**src/rtl/pdm_pkg.sv**
```systemverilog
// Shared definitions for the PDM link blocks: sample format and accumulator sizing.
package pdm_pkg;

   localparam int unsigned SAMPLE_W = 10;
   localparam logic [SAMPLE_W-1:0] SAMPLE_MAX = 10'd1023;

   typedef logic [SAMPLE_W-1:0] sample_t;

   // Accumulator width for a second-order CIC with unity input: 2*log2(decim) + 1.
   function automatic int unsigned acc_w(input int unsigned decim);
      return 2 * $clog2(decim) + 1;
   endfunction

endpackage

```
**src/rtl/pdm_comb_stage.sv**
```systemverilog
// One CIC comb section: y <= x - x_prev on enable, with the delay register updated alongside.
module pdm_comb_stage #(
   parameter int unsigned W = 13
) (
   input  logic         clk,
   input  logic         rst_n,
   input  logic         enable,
   input  logic [W-1:0] x,
   output logic [W-1:0] y
);

   logic [W-1:0] prev_q, prev_d;
   logic [W-1:0] y_q, y_d;

   always_comb begin
      prev_d = prev_q;
      y_d    = y_q;
      if (enable) begin
         y_d    = x - prev_q;
         prev_d = x;
      end
   end

   always_ff @(posedge clk or negedge rst_n) begin
      if (!rst_n) begin
         prev_q <= '0;
         y_q    <= '0;
      end else begin
         prev_q <= prev_d;
         y_q    <= y_d;
      end
   end

   assign y = y_q;

endmodule

```
**src/rtl/pdm_demod.sv**
```systemverilog
// PDM-to-PCM decoder: 2nd-order CIC decimator plus scale/saturate to 10-bit unsigned.
// Optional PDM_DEMOD_CLIP_EN adds a registered clip flag alongside dout.
module pdm_demod
   import pdm_pkg::*;
#(
   parameter int unsigned DECIM = 64
) (
   input  logic                clk,
   input  logic                rst_n,
   input  logic                din,
   output logic [SAMPLE_W-1:0] dout,
   output logic                valid
`ifdef PDM_DEMOD_CLIP_EN
   ,
   output logic                clip
`endif
);

   localparam int unsigned LOG2D = $clog2(DECIM);
   localparam int unsigned ACC_W = acc_w(DECIM);
   localparam int unsigned SHIFT = 2 * LOG2D - SAMPLE_W;
   localparam logic [LOG2D-1:0] CNT_MAX = LOG2D'(DECIM - 1);
   localparam logic [ACC_W-1:0] MAX_W = ACC_W'(SAMPLE_MAX);

   logic [ACC_W-1:0] i1_q, i1_d;
   logic [ACC_W-1:0] i2_q, i2_d;
   logic [ACC_W-1:0] s_q, s_d;
   logic [LOG2D-1:0] cnt_q, cnt_d;
   logic [2:0]       tick_q, tick_d;
   logic [1:0]       warm_q, warm_d;
   sample_t          dout_q, dout_d;
   logic             valid_q, valid_d;
   logic [ACC_W-1:0] c1, c2;
   logic [ACC_W-1:0] scaled;
   logic             over;
   logic             tick;

   assign tick = (cnt_q == CNT_MAX);

   // Integrators wrap modulo 2^ACC_W; the comb differences undo the wrap.
   always_comb begin
      i1_d  = i1_q + ACC_W'(din);
      i2_d  = i2_q + i1_d;
      cnt_d = cnt_q + 1'b1;
      s_d   = tick ? i2_d : s_q;
      // tick_q[0] enables comb 1, [1] enables comb 2, [2] loads the output stage.
      tick_d = {tick_q[1:0], tick};
   end

   pdm_comb_stage #(
      .W (ACC_W)
   ) u_comb1 (
      .clk    (clk),
      .rst_n  (rst_n),
      .enable (tick_q[0]),
      .x      (s_q),
      .y      (c1)
   );

   pdm_comb_stage #(
      .W (ACC_W)
   ) u_comb2 (
      .clk    (clk),
      .rst_n  (rst_n),
      .enable (tick_q[1]),
      .x      (c1),
      .y      (c2)
   );

   assign scaled = c2 >> SHIFT;
   assign over   = (scaled > MAX_W);

   // First two results only prime the comb delays and are never emitted.
   always_comb begin
      warm_d  = warm_q;
      valid_d = 1'b0;
      dout_d  = dout_q;
      if (tick_q[2]) begin
         if (warm_q == 2'd2) begin
            valid_d = 1'b1;
            dout_d  = over ? SAMPLE_MAX : scaled[SAMPLE_W-1:0];
         end else begin
            warm_d = warm_q + 2'd1;
         end
      end
   end

   always_ff @(posedge clk or negedge rst_n) begin
      if (!rst_n) begin
         i1_q    <= '0;
         i2_q    <= '0;
         s_q     <= '0;
         cnt_q   <= '0;
         tick_q  <= '0;
         warm_q  <= '0;
         dout_q  <= '0;
         valid_q <= 1'b0;
      end else begin
         i1_q    <= i1_d;
         i2_q    <= i2_d;
         s_q     <= s_d;
         cnt_q   <= cnt_d;
         tick_q  <= tick_d;
         warm_q  <= warm_d;
         dout_q  <= dout_d;
         valid_q <= valid_d;
      end
   end

   assign dout  = dout_q;
   assign valid = valid_q;

`ifdef PDM_DEMOD_CLIP_EN
   logic clip_q, clip_d;

   always_comb begin
      clip_d = clip_q;
      if (valid_d) begin
         clip_d = over;
      end
   end

   always_ff @(posedge clk or negedge rst_n) begin
      if (!rst_n) begin
         clip_q <= 1'b0;
      end else begin
         clip_q <= clip_d;
      end
   end

   assign clip = clip_q;
`endif

endmodule

```
**config.mk**
```make
export PLATFORM = ihp-sg13g2
export DESIGN_NAME = pdm_demod
export DESIGN_NICKNAME = d
export VERILOG_FILES = /design/src/rtl/pdm_pkg.sv /design/src/rtl/pdm_comb_stage.sv /design/src/rtl/pdm_demod.sv
export SDC_FILE = /design/constraint.sdc
export NUM_CORES = 1
export LEC_CHECK = 0
export ABC_AREA = 1
export BUFFER_PORTS_ARGS = -buffer_cell sg13g2_buf_2
export CORE_UTILIZATION = 30
export DETAILED_ROUTE_END_ITERATION = 10
export GPL_ROUTABILITY_DRIVEN = 0
export GPL_TIMING_DRIVEN = 1
export SETUP_SLACK_MARGIN = 0.4
export SLEW_MARGIN = 10
export SYNTH_ARGS = -nofsm -noshare
export SYNTH_HDL_FRONTEND = slang
export SYNTH_HIERARCHICAL = 1
export SYNTH_SLANG_ARGS = --single-unit
```
**constraint.sdc**
```tcl
create_clock -name clk -period 2.63 [get_ports clk]
set_input_delay 0.263 -clock clk [delete_from_list [all_inputs] [get_ports clk]]
set_output_delay 0.263 -clock clk [all_outputs]
set_load 0.01 [all_outputs]
```
**ihp-sg13g2_excerpts/config.mk**
```make
# Some lines of ihp-sg13g2/config.mk
# The design's config.mk overrides what is set with ?=.
export DONT_USE_CELLS += \
sg13g2_lgcp_1 \
sg13g2_sighold \
sg13g2_slgcp_1 \
sg13g2_dfrbp_2
export MIN_ROUTING_LAYER    ?= Metal2
export MAX_ROUTING_LAYER    ?= Metal5
```
**ihp-sg13g2_excerpts/tech.lef**
```lef
# Some lines of ihp-sg13g2/lef/sg13g2_tech.lef
LAYER Metal1
  TYPE ROUTING ;
  DIRECTION HORIZONTAL ;
  PITCH 0.42 ;
  WIDTH 0.16 ;
END Metal1
LAYER Metal2
  TYPE ROUTING ;
  DIRECTION VERTICAL ;
  PITCH 0.48 ;
  WIDTH 0.20 ;
END Metal2
LAYER Metal3
  TYPE ROUTING ;
  DIRECTION HORIZONTAL ;
  PITCH 0.42 ;
  WIDTH 0.20 ;
END Metal3
LAYER Metal4
  TYPE ROUTING ;
  DIRECTION VERTICAL ;
  PITCH 0.48 ;
  WIDTH 0.20 ;
END Metal4
LAYER Metal5
  TYPE ROUTING ;
  DIRECTION HORIZONTAL ;
  PITCH 0.42 ;
  WIDTH 0.20 ;
END Metal5
# Some lines of ihp-sg13g2/lef/sg13g2_stdcell.lef
SITE CoreSite
  CLASS CORE ;
  SIZE 0.48 BY 3.78 ;
END CoreSite
```
**ihp-sg13g2_excerpts/setRC.tcl**
```tcl
# Some lines of ihp-sg13g2/setRC.tcl
# Resistance in kohm and capacitance in pF, per um of wire. Final timing uses extracted values instead.
set_layer_rc -layer Metal2 -resistance 2.53519E-03 -capacitance 1.69121E-04
set_layer_rc -layer Metal3 -resistance 1.54329E-03 -capacitance 1.82832E-04
set_layer_rc -layer Metal4 -resistance 6.31424E-04 -capacitance 1.66454E-04
set_layer_rc -layer Metal5 -resistance 6.84051E-04 -capacitance 8.57431E-05
set_wire_rc -signal -resistance 2.07259E-03 -capacitance 1.73072E-04
set_wire_rc -clock -resistance 2.48603E-03 -capacitance 1.44812E-04
```
**ihp-sg13g2_excerpts/cells.lib**
```liberty
/* An excerpt, not the whole library; the values are those that the flow read. It holds, for a
   selection of cell families, the type with the most instances after synthesis of run 1. It also
   covers part of the worst setup path after layout of run 1. Some of that path's arcs have their
   delay table, in full. Further tables are examples, with their first few index points only. Other
   cells, attributes and tables are omitted. */
/* ihp-sg13g2/lib/sg13g2_stdcell_typ_1p20V_25C.lib */
library (sg13g2_stdcell_typ_1p20V_25C) {
  delay_model : table_lookup;
  capacitive_load_unit (1,pf);
  leakage_power_unit : "1pW";
  time_unit : "1ns";
  voltage_unit : "1V";
  nom_temperature : 25;
  nom_voltage : 1.2;
  operating_conditions (sg13g2_stdcell_typ_1p20V_25C) {
    process : 1;
    temperature : 25;
    voltage : 1.2;
  }
  lu_table_template (TIMING_DELAY_7x7ds1) {
    variable_1 : input_net_transition;
    variable_2 : total_output_net_capacitance;
  }
  power_lut_template (passive_POWER_7x1ds1) {
    variable_1 : input_transition_time;
  }
  cell (sg13g2_and2_1) {
    area : 9.072;
    pin (X) {
      direction : "output";
      function : "(A*B)";
      timing () {
        related_pin : "A";
        timing_sense : positive_unate;
        timing_type : combinational;
        cell_rise (TIMING_DELAY_7x7ds1) {
          index_1 ("0.0186, 0.0966, 0.174, 0.3294, 0.6408, 1.263, 2.5074");
          index_2 ("0.001, 0.0234, 0.039, 0.0648, 0.108, 0.18, 0.3");
          values ( \
            "0.0662975, 0.135082, 0.178785, 0.250414, 0.370133, 0.569514, 0.901405", \
            "0.0984872, 0.168245, 0.211872, 0.283658, 0.403311, 0.603293, 0.934841", \
            "0.119611, 0.190195, 0.234048, 0.305842, 0.425474, 0.624939, 0.957404", \
            "0.149466, 0.222967, 0.266575, 0.337999, 0.457728, 0.657588, 0.989787", \
            "0.189275, 0.270038, 0.31354, 0.384691, 0.503639, 0.703789, 1.03538", \
            "0.24278, 0.336912, 0.380839, 0.4522, 0.570777, 0.769751, 1.10164", \
            "0.314294, 0.430414, 0.478318, 0.550556, 0.670703, 0.870141, 1.2022" \
          );
        }
      }
    }
    pin (A) {
      direction : "input";
      capacitance : 0.00254256;
      rise_capacitance : 0.00254437;
      fall_capacitance : 0.00254074;
    }
    pin (B) {
      direction : "input";
      capacitance : 0.00253612;
      rise_capacitance : 0.0025895;
      fall_capacitance : 0.00248274;
    }
  }
  cell (sg13g2_dfrbpq_1) {
    area : 48.9888;
    cell_leakage_power : 510.516;
    pin (Q) {
      direction : "output";
      function : "IQ";
    }
    pin (CLK) {
      direction : "input";
      capacitance : 0.00276968;
      rise_capacitance : 0.00296935;
      fall_capacitance : 0.00253673;
      internal_power () {
        rise_power (passive_POWER_7x1ds1) {
          index_1 ("0.0186, 0.0966, 0.174");
          values ( \
            "0.0110468, 0.0106605, 0.0106869" \
          );
        }
      }
    }
    pin (D) {
      direction : "input";
      capacitance : 0.00141962;
      rise_capacitance : 0.00140953;
      fall_capacitance : 0.00142972;
    }
    pin (RESET_B) {
      direction : "input";
      capacitance : 0.00508666;
      rise_capacitance : 0.00509659;
      fall_capacitance : 0.00507838;
    }
    ff (IQ,IQN) {
      clear : "RESET_B'";
      clocked_on : "CLK";
      next_state : "D";
    }
  }
  cell (sg13g2_inv_1) {
    area : 5.4432;
    cell_leakage_power : 63.0032;
    pin (Y) {
      direction : "output";
      function : "!(A)";
    }
    pin (A) {
      direction : "input";
      capacitance : 0.00286745;
      rise_capacitance : 0.0029192;
      fall_capacitance : 0.00281571;
    }
  }
  cell (sg13g2_nand2_1) {
    area : 7.2576;
    cell_leakage_power : 81.2456;
    pin (Y) {
      direction : "output";
      function : "!(A*B)";
    }
    pin (A) {
      direction : "input";
      capacitance : 0.00288593;
      rise_capacitance : 0.00292764;
      fall_capacitance : 0.00284422;
    }
    pin (B) {
      direction : "input";
      capacitance : 0.00297812;
      rise_capacitance : 0.00309603;
      fall_capacitance : 0.0028602;
    }
  }
  cell (sg13g2_nand2_2) {
    area : 10.8864;
    pin (Y) {
      direction : "output";
      function : "!(A*B)";
      timing () {
        related_pin : "A";
        timing_sense : negative_unate;
        timing_type : combinational;
        cell_fall (TIMING_DELAY_7x7ds1) {
          index_1 ("0.0186, 0.0966, 0.174, 0.3294, 0.6408, 1.263, 2.5074");
          index_2 ("0.001, 0.0468, 0.078, 0.1296, 0.216, 0.36, 0.6");
          values ( \
            "0.027759, 0.128487, 0.194985, 0.3049, 0.488909, 0.795165, 1.30555", \
            "0.0486642, 0.169885, 0.237191, 0.347275, 0.531201, 0.837848, 1.34838", \
            "0.0604594, 0.205843, 0.277278, 0.388975, 0.572965, 0.879277, 1.39052", \
            "0.0763355, 0.262417, 0.345925, 0.467489, 0.655471, 0.962134, 1.4726", \
            "0.099341, 0.346731, 0.452737, 0.598365, 0.809961, 1.12933, 1.64114", \
            "0.131764, 0.467953, 0.607116, 0.796369, 1.05556, 1.42464, 1.97195", \
            "0.178595, 0.631576, 0.82412, 1.07624, 1.41814, 1.88283, 2.53313" \
          );
        }
      }
    }
    pin (A) {
      direction : "input";
      capacitance : 0.00559162;
      rise_capacitance : 0.00568422;
      fall_capacitance : 0.00549903;
    }
    pin (B) {
      direction : "input";
      capacitance : 0.00571313;
      rise_capacitance : 0.00595231;
      fall_capacitance : 0.00547395;
    }
  }
  cell (sg13g2_nor2_1) {
    area : 7.2576;
    pin (Y) {
      direction : "output";
      function : "!(A+B)";
      timing () {
        related_pin : "B";
        timing_sense : negative_unate;
        timing_type : combinational;
        cell_fall (TIMING_DELAY_7x7ds1) {
          index_1 ("0.0186, 0.0966, 0.174, 0.3294, 0.6408, 1.263, 2.5074");
          index_2 ("0.001, 0.0234, 0.039, 0.0648, 0.108, 0.18, 0.3");
          values ( \
            "0.0219387, 0.0737406, 0.108211, 0.165142, 0.260506, 0.419373, 0.68405", \
            "0.0431965, 0.119781, 0.157191, 0.215366, 0.310773, 0.469518, 0.734276", \
            "0.0545436, 0.154157, 0.198188, 0.261703, 0.359724, 0.518755, 0.783124", \
            "0.0688692, 0.205559, 0.262306, 0.339533, 0.449556, 0.615191, 0.880689", \
            "0.0873237, 0.280785, 0.358076, 0.459941, 0.597672, 0.790102, 1.0737", \
            "0.10902, 0.384406, 0.495475, 0.63532, 0.822689, 1.06863, 1.40788", \
            "0.131103, 0.515321, 0.67762, 0.882984, 1.14255, 1.48329, 1.92656" \
          );
        }
      }
    }
    pin (A) {
      direction : "input";
      capacitance : 0.00304068;
      rise_capacitance : 0.00301218;
      fall_capacitance : 0.00306918;
    }
    pin (B) {
      direction : "input";
      capacitance : 0.00291906;
      rise_capacitance : 0.00299277;
      fall_capacitance : 0.00284534;
    }
  }
  cell (sg13g2_o21ai_1) {
    area : 9.072;
    cell_leakage_power : 126.64;
    pin (Y) {
      direction : "output";
      function : "!((A1+A2)*B1)";
    }
    pin (A1) {
      direction : "input";
      capacitance : 0.00337155;
      rise_capacitance : 0.00346418;
      fall_capacitance : 0.00327892;
    }
    pin (A2) {
      direction : "input";
      capacitance : 0.0033406;
      rise_capacitance : 0.00352754;
      fall_capacitance : 0.00315366;
    }
    pin (B1) {
      direction : "input";
      capacitance : 0.00320963;
      rise_capacitance : 0.00329962;
      fall_capacitance : 0.00311964;
    }
  }
}
```
Word level (Yosys, flattened, before mapping)
Cells that the tools add are included.

Bits in registers: 113. Bits of input ports: 3. Word-level logic and storage cells: 27. Output and inout port bits: 11.

Muxes and demuxes: 3. Add/sub/neg operators: 6. Bitwise gates (word level): 1. $lt $le $gt $ge: 1. Reduce and logical (&&, ||, !) cells: 2. Equality and inequality tests: 2.

Operators with widths (number): 13-bit subtractor (2); 13-bit by 1-bit adder with 13-bit output (1); 13-bit adder (1); 11-bit by 10-bit > comparator with 1-bit output, second input constant (1); 10-bit 2-to-1 mux (1); 6-bit by 1-bit adder with 6-bit output, second input constant (1); 6-bit == test, second input constant (1); 2-bit AND reduction (2); 2-bit by 1-bit adder with 2-bit output, second input constant (1); 2-bit == test, second input constant (1); 1-bit 2-to-1 mux (2); 1-bit inverter (1).

Depth between registers and ports, before layout
Gate-level depths: netlist of run 1.

Depth after elaboration: 3. Depth in mapped cells: 22. Depth with buffers taken out: 22.

Modules after synthesis
The synthesis of run 1 kept the hierarchy.

Modules (own cells, without submodules): pdm_comb_stage (sequential area each 1273.7 µm², cells an instance 170, area each 2583.7 µm², instances 2); pdm_demod (sequential area each 2988.3 µm², cells an instance 251, area each 4833.6 µm², instances 1).

Worst setup path before layout of run 1
OpenSTA, ideal clock, no wires.

Path type: input to register. Start point: input port din. End point: register s_q[12]. Path buffers: 0. Setup time: 0.117 ns. Data arrival time: 1.614 ns. Data required time: 2.513 ns. Setup slack: 0.899 ns. Stages on the path: 20. Cells stage by stage: nand3_1 nor2b_2 nand2_2 nor2b_2 nand2_2 nor2b_2 and2_1 nand2_2 nor3_2 nor2_2 inv_1 nor2_1 nand2b_1 inv_1 nand3_1 nand2_1 nand2_1 nand2_2 nand3_1 nand2_1.

Longest elaborated chain between the ends: 2.

RTL lines: from (decl) (RTL line pdm_demod.sv:10) `input logic din,`; 13-bit by 1-bit adder with 13-bit output (RTL line pdm_demod.sv:42) `i1_d = i1_q + ACC_W'(din);`; net i1_d[10] (RTL line pdm_demod.sv:25) `logic [ACC_W-1:0] i1_q, i1_d;`; 13-bit adder (RTL line pdm_demod.sv:43) `i2_d = i2_q + i1_d;`; to (signal assigned) (RTL line pdm_demod.sv:92) `s_q <= '0;`; to (signal assigned) (RTL line pdm_demod.sv:101) `s_q <= s_d;`; to (decl) (RTL line pdm_demod.sv:27) `logic [ACC_W-1:0] s_q, s_d;`.

The timed path passes the listed nets, and every way through them passes these cells. A chain may end at the register's enable or synchronous reset.

Worst setup path in the final report of run 1
Start point: register i1_q[0]. End point: register s_q[12].

Longest elaborated chain between the ends: 2.

RTL lines: from (decl) (RTL line pdm_demod.sv:25); from (signal assigned) (RTL line pdm_demod.sv:99) `i1_q <= i1_d;`; 13-bit by 1-bit adder with 13-bit output (RTL line pdm_demod.sv:42); net i1_d[10] (RTL line pdm_demod.sv:25); 13-bit adder (RTL line pdm_demod.sv:43).

The timed path passes the listed nets, and every way through them passes these cells.

Use of the excerpt's cells after synthesis of run 1
Instances and area: dfrbpq_1 (number 113, total area 5535.7 µm²); nand2_1 (number 86, total area 624.2 µm²); inv_1 (number 71, total area 386.5 µm²); o21ai_1 (number 53, total area 480.8 µm²); nor2_1 (number 42, total area 304.8 µm²); nand2_2 (number 34, total area 370.1 µm²); and2_1 (number 2, total area 18.1 µm²); other types (19) (number 190, total area 2280.7 µm²); all cells (number 591, total area 10001.0 µm²).

Slew, load and delay along the final worst setup path of run 1
With extracted wires. A load is pins plus wire; the timer also models wire resistance, so a delay can differ from the table's value at that load.

Path type: register to register. Launch clock arrival: 0.2968 ns.

Arcs: dfrbpq_1 (arc CLK to Q, edges rise to rise, wire delay to the input 0.0000 ns, slew at the input 0.0295 ns, fanout 4, load capacitance 0.0169 pF, arc delay 0.2078 ns); nand3_1 (arc B to Y, edges rise to fall, wire delay to the input 0.0001 ns, slew at the input 0.0765 ns, fanout 3, load capacitance 0.0160 pF, arc delay 0.1676 ns); nor2b_2 (arc A to Y, edges fall to rise, wire delay to the input 0.0001 ns, slew at the input 0.1532 ns, fanout 2, load capacitance 0.0118 pF, arc delay 0.0983 ns); nand2_2 (arc A to Y, edges rise to fall, wire delay to the input 0.0001 ns, slew at the input 0.0836 ns, fanout 2, load capacitance 0.0124 pF, arc delay 0.0744 ns); nor2b_2 (arc A to Y, edges fall to rise, wire delay to the input 0.0001 ns, slew at the input 0.0571 ns, fanout 2, load capacitance 0.0121 pF, arc delay 0.0756 ns); nand2_2 (arc A to Y, edges rise to fall, wire delay to the input 0.0001 ns, slew at the input 0.0708 ns, fanout 2, load capacitance 0.0122 pF, arc delay 0.0696 ns); nor2b_2 (arc A to Y, edges fall to rise, wire delay to the input 0.0001 ns, slew at the input 0.0546 ns, fanout 2, load capacitance 0.0093 pF, arc delay 0.0660 ns); and2_1 (arc A to X, edges rise to rise, wire delay to the input 0.0000 ns, slew at the input 0.0598 ns, fanout 2, load capacitance 0.0124 pF, arc delay 0.1184 ns); nand2_2 (arc A to Y, edges rise to fall, wire delay to the input 0.0001 ns, slew at the input 0.0618 ns, fanout 3, load capacitance 0.0152 pF, arc delay 0.0740 ns); nor3_2 (arc C to Y, edges fall to rise, wire delay to the input 0.0001 ns, slew at the input 0.0614 ns, fanout 3, load capacitance 0.0175 pF, arc delay 0.1346 ns); nor2_2 (arc A to Y, edges rise to fall, wire delay to the input 0.0003 ns, slew at the input 0.1430 ns, fanout 2, load capacitance 0.0089 pF, arc delay 0.0755 ns); inv_1 (arc A to Y, edges fall to rise, wire delay to the input 0.0001 ns, slew at the input 0.0470 ns, fanout 2, load capacitance 0.0071 pF, arc delay 0.0474 ns); nor2_1 (arc B to Y, edges rise to fall, wire delay to the input 0.0000 ns, slew at the input 0.0407 ns, fanout 3, load capacitance 0.0106 pF, arc delay 0.0530 ns); nand2b_1 (arc A_N to Y, edges fall to fall, wire delay to the input 0.0001 ns, slew at the input 0.0452 ns, fanout 1, load capacitance 0.0031 pF, arc delay 0.0825 ns); inv_1 (arc A to Y, edges fall to rise, wire delay to the input 0.0000 ns, slew at the input 0.0363 ns, fanout 2, load capacitance 0.0077 pF, arc delay 0.0457 ns); nand3_1 (arc B to Y, edges rise to fall, wire delay to the input 0.0001 ns, slew at the input 0.0410 ns, fanout 2, load capacitance 0.0070 pF, arc delay 0.0978 ns); nand2_1 (arc A to Y, edges fall to rise, wire delay to the input 0.0001 ns, slew at the input 0.0823 ns, fanout 2, load capacitance 0.0069 pF, arc delay 0.0613 ns); nand3_1 (arc A to Y, edges rise to fall, wire delay to the input 0.0000 ns, slew at the input 0.0482 ns, fanout 2, load capacitance 0.0077 pF, arc delay 0.0959 ns); nand3_1 (arc B to Y, edges fall to rise, wire delay to the input 0.0000 ns, slew at the input 0.0881 ns, fanout 1, load capacitance 0.0039 pF, arc delay 0.0641 ns); nand2_1 (arc A to Y, edges rise to fall, wire delay to the input 0.0000 ns, slew at the input 0.0532 ns, fanout 1, load capacitance 0.0019 pF, arc delay 0.0444 ns).

Data arrival time: 2.0525 ns. Data required time: 2.8084 ns. Setup slack: 0.7559 ns.

==> impl_summary.txt, run 1 <==
----------------------------------------------------
[Run status]
  Run status ... finished with violations
  Failing checks ... max-fanout violations

[Run]
  Max Cap Viol ... 0

[Synth]
  Synthesized area ... 9830 µm²
  Number of nets produced by synthesis ... 584
  Number of cells produced by synthesis ... 581
  Post-Synthesis Mean Instance Area ... 16.9 µm²
  Total number of yosys warnings ... 5

[Worst setup path]
  WS Path Type ... reg2reg
  Startpoint class of the critical path ... register
  Data arrival time at the worst-slack endpoint ... 2050 ps
  Worst endpoint required time ... 2810 ps
  Sort of element at the end of the critical path ... register
  Highest fanout seen on the critical path ... 4

[Global route]
  First-pass GRT wire length ... 19.7 mm
  Number of antenna violations at the first check in global routing ... 0
  Grt ovf ... 0
  Vias in the first global route ... 3605
  Largest net degree at the start of global routing ... 17
  Global Route Usage Sum ... 3.50%

[Power and ir drop]
  Design Power ... 4490 µW
  Power per unit of standard cell area ... 416 nW/µm²
  Worst-case vdd ir drop ... 0.00729 V
  Leakage power of the design ... 1.39 µW

[Clocking]
  Clock H-tree levels ... 4
  Clock tree from TritonCTS ... built
  Post-CTS setup buffer count ... 0
  Post-cts sizing count ... 0
  Sinks on the clock net ... 111
  Clock slew at reported path FFs ... 30 ps
  Total CTS buffers ... 17
  CTS Hold Buffers Added ... 0
  Maximum buffer depth of the clock tree ... 2
  Later-pin clock latency in the skew report ... 300 ps
  Root buf cell ... buf_8

[Detailed routing]
  Routed via count ... 3481
  WL final ... 11.4 mm
  Detailed-route wire length per cell ... 18.1 µm
  Drt initial violations ... 101
  Number of nets with antenna violations after detailed routing ... 0
  Vias per cell ... 5.52
  Post-route DRC ... 0
  First-pass iteration count of the detailed router ... 4

[Cells and area]
  Total Nets Final ... 635
  Signed area change from the synthesized netlist to the final layout ... 9.89%
  Proportion of layout cells with a drive suffix above 1 ... 12.8%
  ANT cells ... 0
  Final-layout fill cell count ... 2052

[Timing]
  Period utilization ... 71.3%
  Setup skew after layout ... 5.25 ps
  Pins Over Slew Limit ... 0
  Total setup violations reported at the end of the flow ... 0
  Normalized max-slew margin ... 84.3%
  Final hold violation count ... 0
  Setup repair after global routing missed its margin ... false
  F_max ... 534 MHz
  Actual transition at the worst max-transition pin ... 394 ps
  Total negative setup slack ... 0 ps
  Number of max-fanout violations in the final report ... 1
  Final period demand of the worst path ... 1870 ps

[Floorplanning]
  Initial core utilization ... 30.7%
  Horizontal extent of the die ... 216 µm
  Boundary pin count ... 14
  Area of the die ... 46700 µm²
  Row cnt ... 47
  Die Span Y ... 216 µm
  Core region area ... 32100 µm²
  N_taps ... 0

[Placed design]
  Number of buffers inserted by port buffering ... 13
  Post-DP HPWL ... 8.67 mm

[Worst hold path]
  Class of the most critical hold timing path ... in2async

----------------------------------------------------
[routing by layer]
metal	vias up	routed length, µm	track usage (%)
Metal1	2013	-	-
Metal2	1447	6110	8.22
Metal3	21	5180	5.94
Metal4	0	132	0.0842
Metal5	-	0	0
[metrics by stage]
stage          setup slack, ps  instances  hold WS [ps]  utilization [%]  instance area [µm²]
2_1_floorplan              899        581           221                -                 9830
3_3_place_gp               693        613           260             31.3                10000
3_5_place_dp               624        613           268             31.3                10000
4_1_cts                    724        631           221             33.7                10800
5_1_grt                    495        631           222             33.7                10800
6_report                   756        631           234             33.7                10800
[critical path, cell delays in order (launching register included)]
cell and delay (ps):
dfrbpq_1 210, nand3_1 170, nor2b_2 100, nand2_2 70, nor2b_2 80, nand2_2 70, nor2b_2 70, and2_1 120
nand2_2 70, nor3_2 130, nor2_2 80, inv_1 50, nor2_1 50, nand2b_1 80, inv_1 50, nand3_1 100
nand2_1 60, nand3_1 100, nand3_1 60, nand2_1 40
[path summary, 6_finish.rpt]
| path | startpoint | end | slack [ps] | cells past startpoint |
|---|---|---|---|---|
| worst max register to register | i1_q[0]$_DFF_PN0_ | s_q[12]$_DFFE_PN0P_ | 760 | 19 |
| worst min-delay path | rst_n | u_comb2/prev_q[11]$_DFFE_PN0P_ | 230 | 1 |
| min in group clk | din | i1_q[0]$_DFF_PN0_ | 240 | 3 |
| worst max-delay path | i1_q[0]$_DFF_PN0_ | s_q[12]$_DFFE_PN0P_ | 760 | 19 |
| worst min register to register | cnt_q[3]$_DFF_PN0_ | cnt_q[3]$_DFF_PN0_ | 270 | 1 |
| max in group asynchronous | rst_n | i2_q[11]$_DFF_PN0_ | 1660 | 4 |
[registers in the layout (all words and copies together) (netlist names)]
register / flops
dout: 10
cnt_q: 6
i2_q: 13
valid: 1
u_comb2/prev_q: 13
u_comb2/y: 11
u_comb1/y: 13
u_comb1/prev_q: 13
s_q: 13
warm_q: 2
i1_q: 13
tick_q: 3
[placed cells by master (no fill, tap or decap), types with 2 or more instances in the layout]
master    count
buf_1        32
inv_1        71
inv_2         2
nand3b_1      4
nor2b_1      10
nand2_1      85
nor2_2        5
and2_1        2
xor2_1       22
buf_16       16
nand2_2      34
buf_2        14
a21o_1        3
nor2b_2       3
a21oi_1      32
nor2_1       41
xnor2_1      43
inv_4         4
mux2_1       13
nand3_1      20
dfrbpq_1    111
o21ai_1      53
nand2b_1      7
[power by group]
part,internal (µW),total (µW),switching (µW)
combinational,242,562,320
sequential,2510,2570,53.8
clock,911,1370,455
[area by class of cell]
class / count / area [µm²] / share of cell area, %
repair buffers: 46 / 359 / 3.33
multi-input cells: 380 / 3810 / 35.3
inverters: 76 / 439 / 4.07
clock buffers: 17 / 749 / 6.94
clock inverters: 1 / 5.44 / 0.0504
flip-flops and latches: 111 / 5440 / 50.3
(Power assumes the default switching activity.)
==> inputs of run 2 (changes only) <==
- clock period: 2.63 -> 1.6 ns (I/O delays scaled with it)
==> run 2 against run 1 <==
Effect of this change: the run ends with max-fanout violations, negative setup slack unresolved; first-iteration DRC count grew 100%; worst hold slack lost 130 ps; combinational power grew to 3.0 times the previous value; sequential share of layout area shrank 7.6 points; routed wire length grew 31%; worst setup slack lost 1000 ps; die area is the same; maximum frequency grew 0.41%; core utilization grew 6.1 points; critical path depth grew 5.
==> impl_summary.txt, run 2 (synthesized netlist as in run 1, its figures left out) <==
----------------------------------------------------
[Global route]
  Number of antenna violations at the first check in global routing ... 0
  Global Route Usage Sum ... 4.33%
  Vias in the first global route ... 4388
  Largest net degree at the start of global routing ... 17
  First-pass GRT wire length ... 24.4 mm
  Grt ovf ... 0

[Worst setup path]
  WS Path Type ... reg2reg
  Slowest-stage cell, CP ... dfrbpq_2
  Highest fanout seen on the critical path ... 3
  Flop2flop setup slack ... -270 ps
  Critical Path, Cell by Cell ... nand3_1 > buf_1 > buf_1 > buf_1 > nand2_2 > nor2_2 > a21oi_2 > o21ai_1 > nand2_1 > nand2_2 > nand2_2 > nand2_2 > nand2_2 > nand2_2 > nand2_2 > nand3_1 > nand3_1 > nand2_2 > nand3_1 > nand2_1 > nand2_1 > nand2_2 > nand3_1 > nand2_1
  Largest stage delay, worst path ... 180 ps
  R2R Path End ... s_q[12]$_DFFE_PN0P_
  Cell repeated most along the worst path ... nand2_2
  Data arrival time at the worst-slack endpoint ... 2050 ps
  Sort of element at the end of the critical path ... register
  Cell depth of the worst flop-to-flop path ... 24
  Startpoint of the lowest-slack register-to-register path ... i1_q[0]$_DFF_PN0_
  Startpoint class of the critical path ... register
  Worst endpoint required time ... 1780 ps

[Timing]
  Hold slack ... 103 ps
  Total setup violations reported at the end of the flow ... 19
  Number of max-fanout violations in the final report ... 1
  Setup repair after global routing missed its margin ... true
  F_max ... 536 MHz
  Actual transition at the worst max-transition pin ... 227 ps
  Final period demand of the worst path ... 1870 ps
  Normalized max-slew margin ... 90.9%
  Final hold violation count ... 0
  Setup skew after layout ... 7.21 ps
  Pins Over Slew Limit ... 0
  Period utilization ... 117%
  Worst-case setup margin in the final layout ... -267 ps
  Total negative setup slack ... -3110 ps

[Clocking]
  Later-pin clock latency in the skew report ... 300 ps
  Root buf cell ... buf_8
  Sinks on the clock net ... 111
  Clock slew at reported path FFs ... 30 ps
  Maximum buffer depth of the clock tree ... 2
  Clock tree from TritonCTS ... built
  Total CTS buffers ... 17
  Clock H-tree levels ... 4
  CTS Hold Buffers Added ... 0

[Floorplanning]
  Die Span Y ... 216 µm
  Core region area ... 32100 µm²
  Initial core utilization ... 30.7%
  Area of the die ... 46700 µm²
  N_taps ... 0
  Horizontal extent of the die ... 216 µm
  Boundary pin count ... 14
  Row cnt ... 47

[Cells and area]
  Signed area change from the synthesized netlist to the final layout ... 29.8%
  Area of the multi-input gates ... 3890 µm²
  Most common cell after layout, fill and taps aside ... buf_1
  Commonest cells after routing, fill and taps aside ... buf_1, dfrbpq_1, nand2_1, inv_1, o21ai_1
  Final cell area excluding filler cells ... 12800 µm²
  Proportion of layout cells with a drive suffix above 1 ... 14.7%
  Sequential Area ... 5450 µm²
  Final-layout fill cell count ... 1942
  Total Nets Final ... 874
  ANT cells ... 0

[Detailed routing]
  Detailed-route wire length per cell ... 16.9 µm
  Number of nets with antenna violations after detailed routing ... 0
  Post-route DRC ... 0
  Wl on Metal2 ... 8.29 mm
  Metal4 routed wirelength ... 576 µm
  Amount of wire on Metal3 after detailed routing ... 6.05 mm
  Vias per cell ... 5.07
  Drt initial violations ... 202
  WL final ... 14.9 mm
  First-pass iteration count of the detailed router ... 5
  Routed via count ... 4475

[Run]
  Max Cap Viol ... 0

[Power and ir drop]
  Leakage power of the design ... 1.29 µW
  Power per unit of standard cell area ... 649 nW/µm²
  Worst-case vdd ir drop ... 0.0121 V
  Design Power ... 8290 µW

[Placed design]
  Cell area after placement ... 10500 µm²
  Post-DP HPWL ... 8.94 mm
  Number of buffers inserted by port buffering ... 13
  Pre-CTS setup slack ... -237 ps

[Run status]
  Run status ... finished with violations
  Failing checks ... max-fanout violations, negative setup slack

[Worst hold path]
  Class of the most critical hold timing path ... in2async

----------------------------------------------------
run 2: cell types whose count changed in the layout (fill, tap and decap cells not counted), moves of 2 or more:
cell	change
buf_1	+231
buf_2	+19
dfrbpq_1	-9
dfrbpq_2	+9
nand2_1	-9
nand2_2	+9
a21oi_1	-5
a21oi_2	+5
inv_1	-2
inv_2	+2
nor2_1	-2
nor2_2	+2
run 2: what timing repair did:
item | 4_1_cts | 5_1_grt
pin swaps | 24 | 17
setup endpoints to repair | 35 | 53
gates resized for setup | 18 | 17
setup buffers | 146 | 35
run 2: how the worst max path moves through the flow:
stage / from / endpoint / slack, ps / cells after the start
after floorplan: i1_q[1]$_DFF_PN0_ / s_q[12]$_DFFE_PN0P_ / -60 / 18
after global placement: din / s_q[12]$_DFFE_PN0P_ / -190 / 21
after detailed placement: din / s_q[12]$_DFFE_PN0P_ / -240 / 21
after CTS: i1_q[0]$_DFF_PN0_ / s_q[12]$_DFFE_PN0P_ / -140 / 21
after global routing: i1_q[1]$_DFF_PN0_ / s_q[12]$_DFFE_PN0P_ / -460 / 21
final: i1_q[0]$_DFF_PN0_ / s_q[12]$_DFFE_PN0P_ / -270 / 24
run 2: report_power, final:
part           total (µW)  switching, µW  internal [µW]
clock                2360            780           1580
sequential           4210           79.5           4130
combinational        1710            819            889
run 2: final cells by class:
class,count,area share [%]
multi-input cells,380,30.5
repair buffers,285,16.7
flip-flops and latches,111,42.7
inverters,76,3.47
clock buffers,29,6.55
clock inverters,1,0.0427
run 2: metal layers:
metal / GRT usage [%] / vias up / part of all wire [%]
Metal4: 0 / 2 / 3.9
Metal5: 0 / - / 0.074
Metal3: 6.67 / 107 / 41
Metal2: 11.1 / 1860 / 56
Metal1: - / 2506 / -
run 2: stage by stage:
stage | instances | utilization (%)
2_1_floorplan | 581 | -
3_3_place_gp | 671 | 32.8
3_5_place_dp | 671 | 32.8
4_1_cts | 847 | 38.9
5_1_grt | 882 | 39.8
6_report | 882 | 39.8
run 2: worst max-delay path, delay by kind of cell (launching register included):
kind            cells  cell delay [ps]
simple gates       19             1170
buf+inv             3              240
flops               1              180
compound gates      2              170
==> inputs of run 3 (changes only) <==
- RECOVER_POWER: unset -> 25
==> run 3 against run 2 <==
Effect of this change: the flow still finishes with violations (max-fanout violations, negative setup slack); critical path depth decreased by 3; worst setup slack got worse by 4.2 ps; final area about the same; maximum frequency decreased by 0.22%; via count decreased by 0.54%; global-route usage unchanged; critical endpoint unchanged; largest cell class unchanged; largest power group unchanged.
==> impl_summary.txt, run 3 (synthesized netlist as in run 1, its figures left out) <==
----------------------------------------------------
[Floorplanning]
  Core region area ... 32100 µm²
  Horizontal extent of the die ... 216 µm
  Row cnt ... 47
  Boundary pin count ... 14
  Area of the die ... 46700 µm²
  Initial core utilization ... 30.7%
  Die Span Y ... 216 µm
  N_taps ... 0

[Timing]
  Final hold violation count ... 0
  Period utilization ... 117%
  Final period demand of the worst path ... 1870 ps
  Total negative setup slack ... -3140 ps
  Setup repair after global routing missed its margin ... true
  Total setup violations reported at the end of the flow ... 19
  Normalized max-slew margin ... 90.9%
  Number of max-fanout violations in the final report ... 1
  F_max ... 535 MHz
  Pins Over Slew Limit ... 0
  Setup skew after layout ... 6.50 ps
  Actual transition at the worst max-transition pin ... 229 ps
  Worst-case setup margin in the final layout ... -271 ps

[Clocking]
  Root buf cell ... buf_8
  Sinks on the clock net ... 111
  Total CTS buffers ... 17
  Clock tree from TritonCTS ... built
  CTS Hold Buffers Added ... 0
  Maximum buffer depth of the clock tree ... 2
  Later-pin clock latency in the skew report ... 300 ps
  Clock slew at reported path FFs ... 30 ps
  Clock H-tree levels ... 4

[Detailed routing]
  Drt initial violations ... 199
  Number of nets with antenna violations after detailed routing ... 0
  Post-route DRC ... 0
  Amount of wire on Metal3 after detailed routing ... 6.04 mm
  Wl on Metal2 ... 8.29 mm
  Routed via count ... 4451
  Top layer reached by signal wires ... Metal4
  WL final ... 14.9 mm
  Vias per cell ... 5.05
  First-pass iteration count of the detailed router ... 4
  Metal4 routed wirelength ... 551 µm
  Detailed-route wire length per cell ... 16.9 µm

[Cells and area]
  Commonest cells after routing, fill and taps aside ... buf_1, dfrbpq_1, nand2_1, inv_1, o21ai_1
  Total Nets Final ... 874
  Most common cell after layout, fill and taps aside ... buf_1
  Proportion of layout cells with a drive suffix above 1 ... 14.4%
  ANT cells ... 0
  Signed area change from the synthesized netlist to the final layout ... 29.8%

[Worst setup path]
  WS Path Type ... reg2reg
  Slowest-stage cell, CP ... dfrbpq_1
  Sort of element at the end of the critical path ... register
  Data arrival time at the worst-slack endpoint ... 2050 ps
  Startpoint class of the critical path ... register
  Highest fanout seen on the critical path ... 3
  Worst endpoint required time ... 1780 ps
  Critical Path, Cell by Cell ... nand3_1 > buf_1 > xnor2_1 > nor2_1 > o21ai_1 > nand2_1 > nand2_2 > nand2_2 > nand2_2 > nand2_2 > nand2_2 > nand2_2 > nand3_1 > nand3_1 > nand2_2 > nand3_1 > nand2_1 > nand2_1 > nand2_2 > nand3_1 > nand2_1
  Cell repeated most along the worst path ... nand2_2
  Largest stage delay, worst path ... 180 ps

[Placed design]
  Number of buffers inserted by port buffering ... 13
  Post-DP HPWL ... 8.94 mm

[Run status]
  Failing checks ... max-fanout violations, negative setup slack
  Run status ... finished with violations

[Global route]
  Largest net degree at the start of global routing ... 17
  Number of antenna violations at the first check in global routing ... 0
  Grt ovf ... 0
  Vias in the first global route ... 4388
  First-pass GRT wire length ... 24.4 mm
  Global Route Usage Sum ... 4.33%

[Run]
  Max Cap Viol ... 0

[Power and ir drop]
  Power per unit of standard cell area ... 649 nW/µm²
  Leakage power of the design ... 1.29 µW
  Design Power ... 8270 µW
  Worst-case vdd ir drop ... 0.0120 V

[Worst hold path]
  Class of the most critical hold timing path ... in2async

----------------------------------------------------
-- run 3: cell types whose count changed in the layout (fill, tap and decap cells not counted) --
cell / change
buf_1: +3
buf_2: -3
-- run 3: per-stage QoR --
step | hold slack (ps) | instances | area, µm² | setup WS [ps] | utilization, %
after floorplan | 221 | 581 | 9860 | -64.2 | -
after global placement | 259 | 671 | 10500 | -190 | 32.8
after detailed placement | 266 | 671 | 10500 | -237 | 32.8
after CTS | 107 | 847 | 12500 | -144 | 38.9
after global routing | 229 | 882 | 12800 | -456 | 39.8
final | 185 | 882 | 12800 | -271 | 39.8
-- run 3: path summary, 6_finish.rpt --
path                               startpoint                              to  slack [ps]  cells after the start
max                         i1_q[1]$_DFF_PN0_             s_q[12]$_DFFE_PN0P_        -270                     21
min                                     rst_n             s_q[12]$_DFFE_PN0P_         180                      1
max reg2reg                 i1_q[1]$_DFF_PN0_             s_q[12]$_DFFE_PN0P_        -270                     21
min reg2reg                cnt_q[0]$_DFF_PN0_              cnt_q[0]$_DFF_PN0_         270                      1
max in group asynchronous               rst_n  u_comb1/prev_q[11]$_DFFE_PN0P_         880                      3
min in group clk           cnt_q[0]$_DFF_PN0_              cnt_q[0]$_DFF_PN0_         270                      1
-- run 3: repair_timing --
action,4_1_cts,5_1_grt
endpoints found under the setup margin,35,53
setup buffers,146,35
pin swaps,24,17
resized for setup,18,17
-- run 3: cell type report --
cell class	instances	area, µm²
fill	1942	19300
sequential	111	5450
timing repair buffer	285	2130
inverter	76	443
clock inverter	1	5.44
multi-input combinational	380	3890
clock buffer	29	836
-- run 3: worst max-delay path, delay by kind of cell, from the launching register on --
kind                   cells  cell delay (ps)
flip-flops                 1              180
XOR/XNOR                   1              140
AO/OA/AOI/OAI              1              140
AND/OR/NAND/NOR           18             1190
buffers and inverters      1              120
-- run 3: report_power, final --
part / switching, µW / internal (µW) / total [µW]
Clock: 773 / 1580 / 2360
Sequential: 80.1 / 4130 / 4210
Combinational: 816 / 888 / 1700
Total: 1670 / 6600 / 8270
-- run 3: metal layers --
metal / GRT usage (%) / up-vias
Metal1: - / 2507
Metal2: 11.1 / 1847
Metal3: 6.67 / 97
Metal4: 0 / 0
Metal5: 0 / -
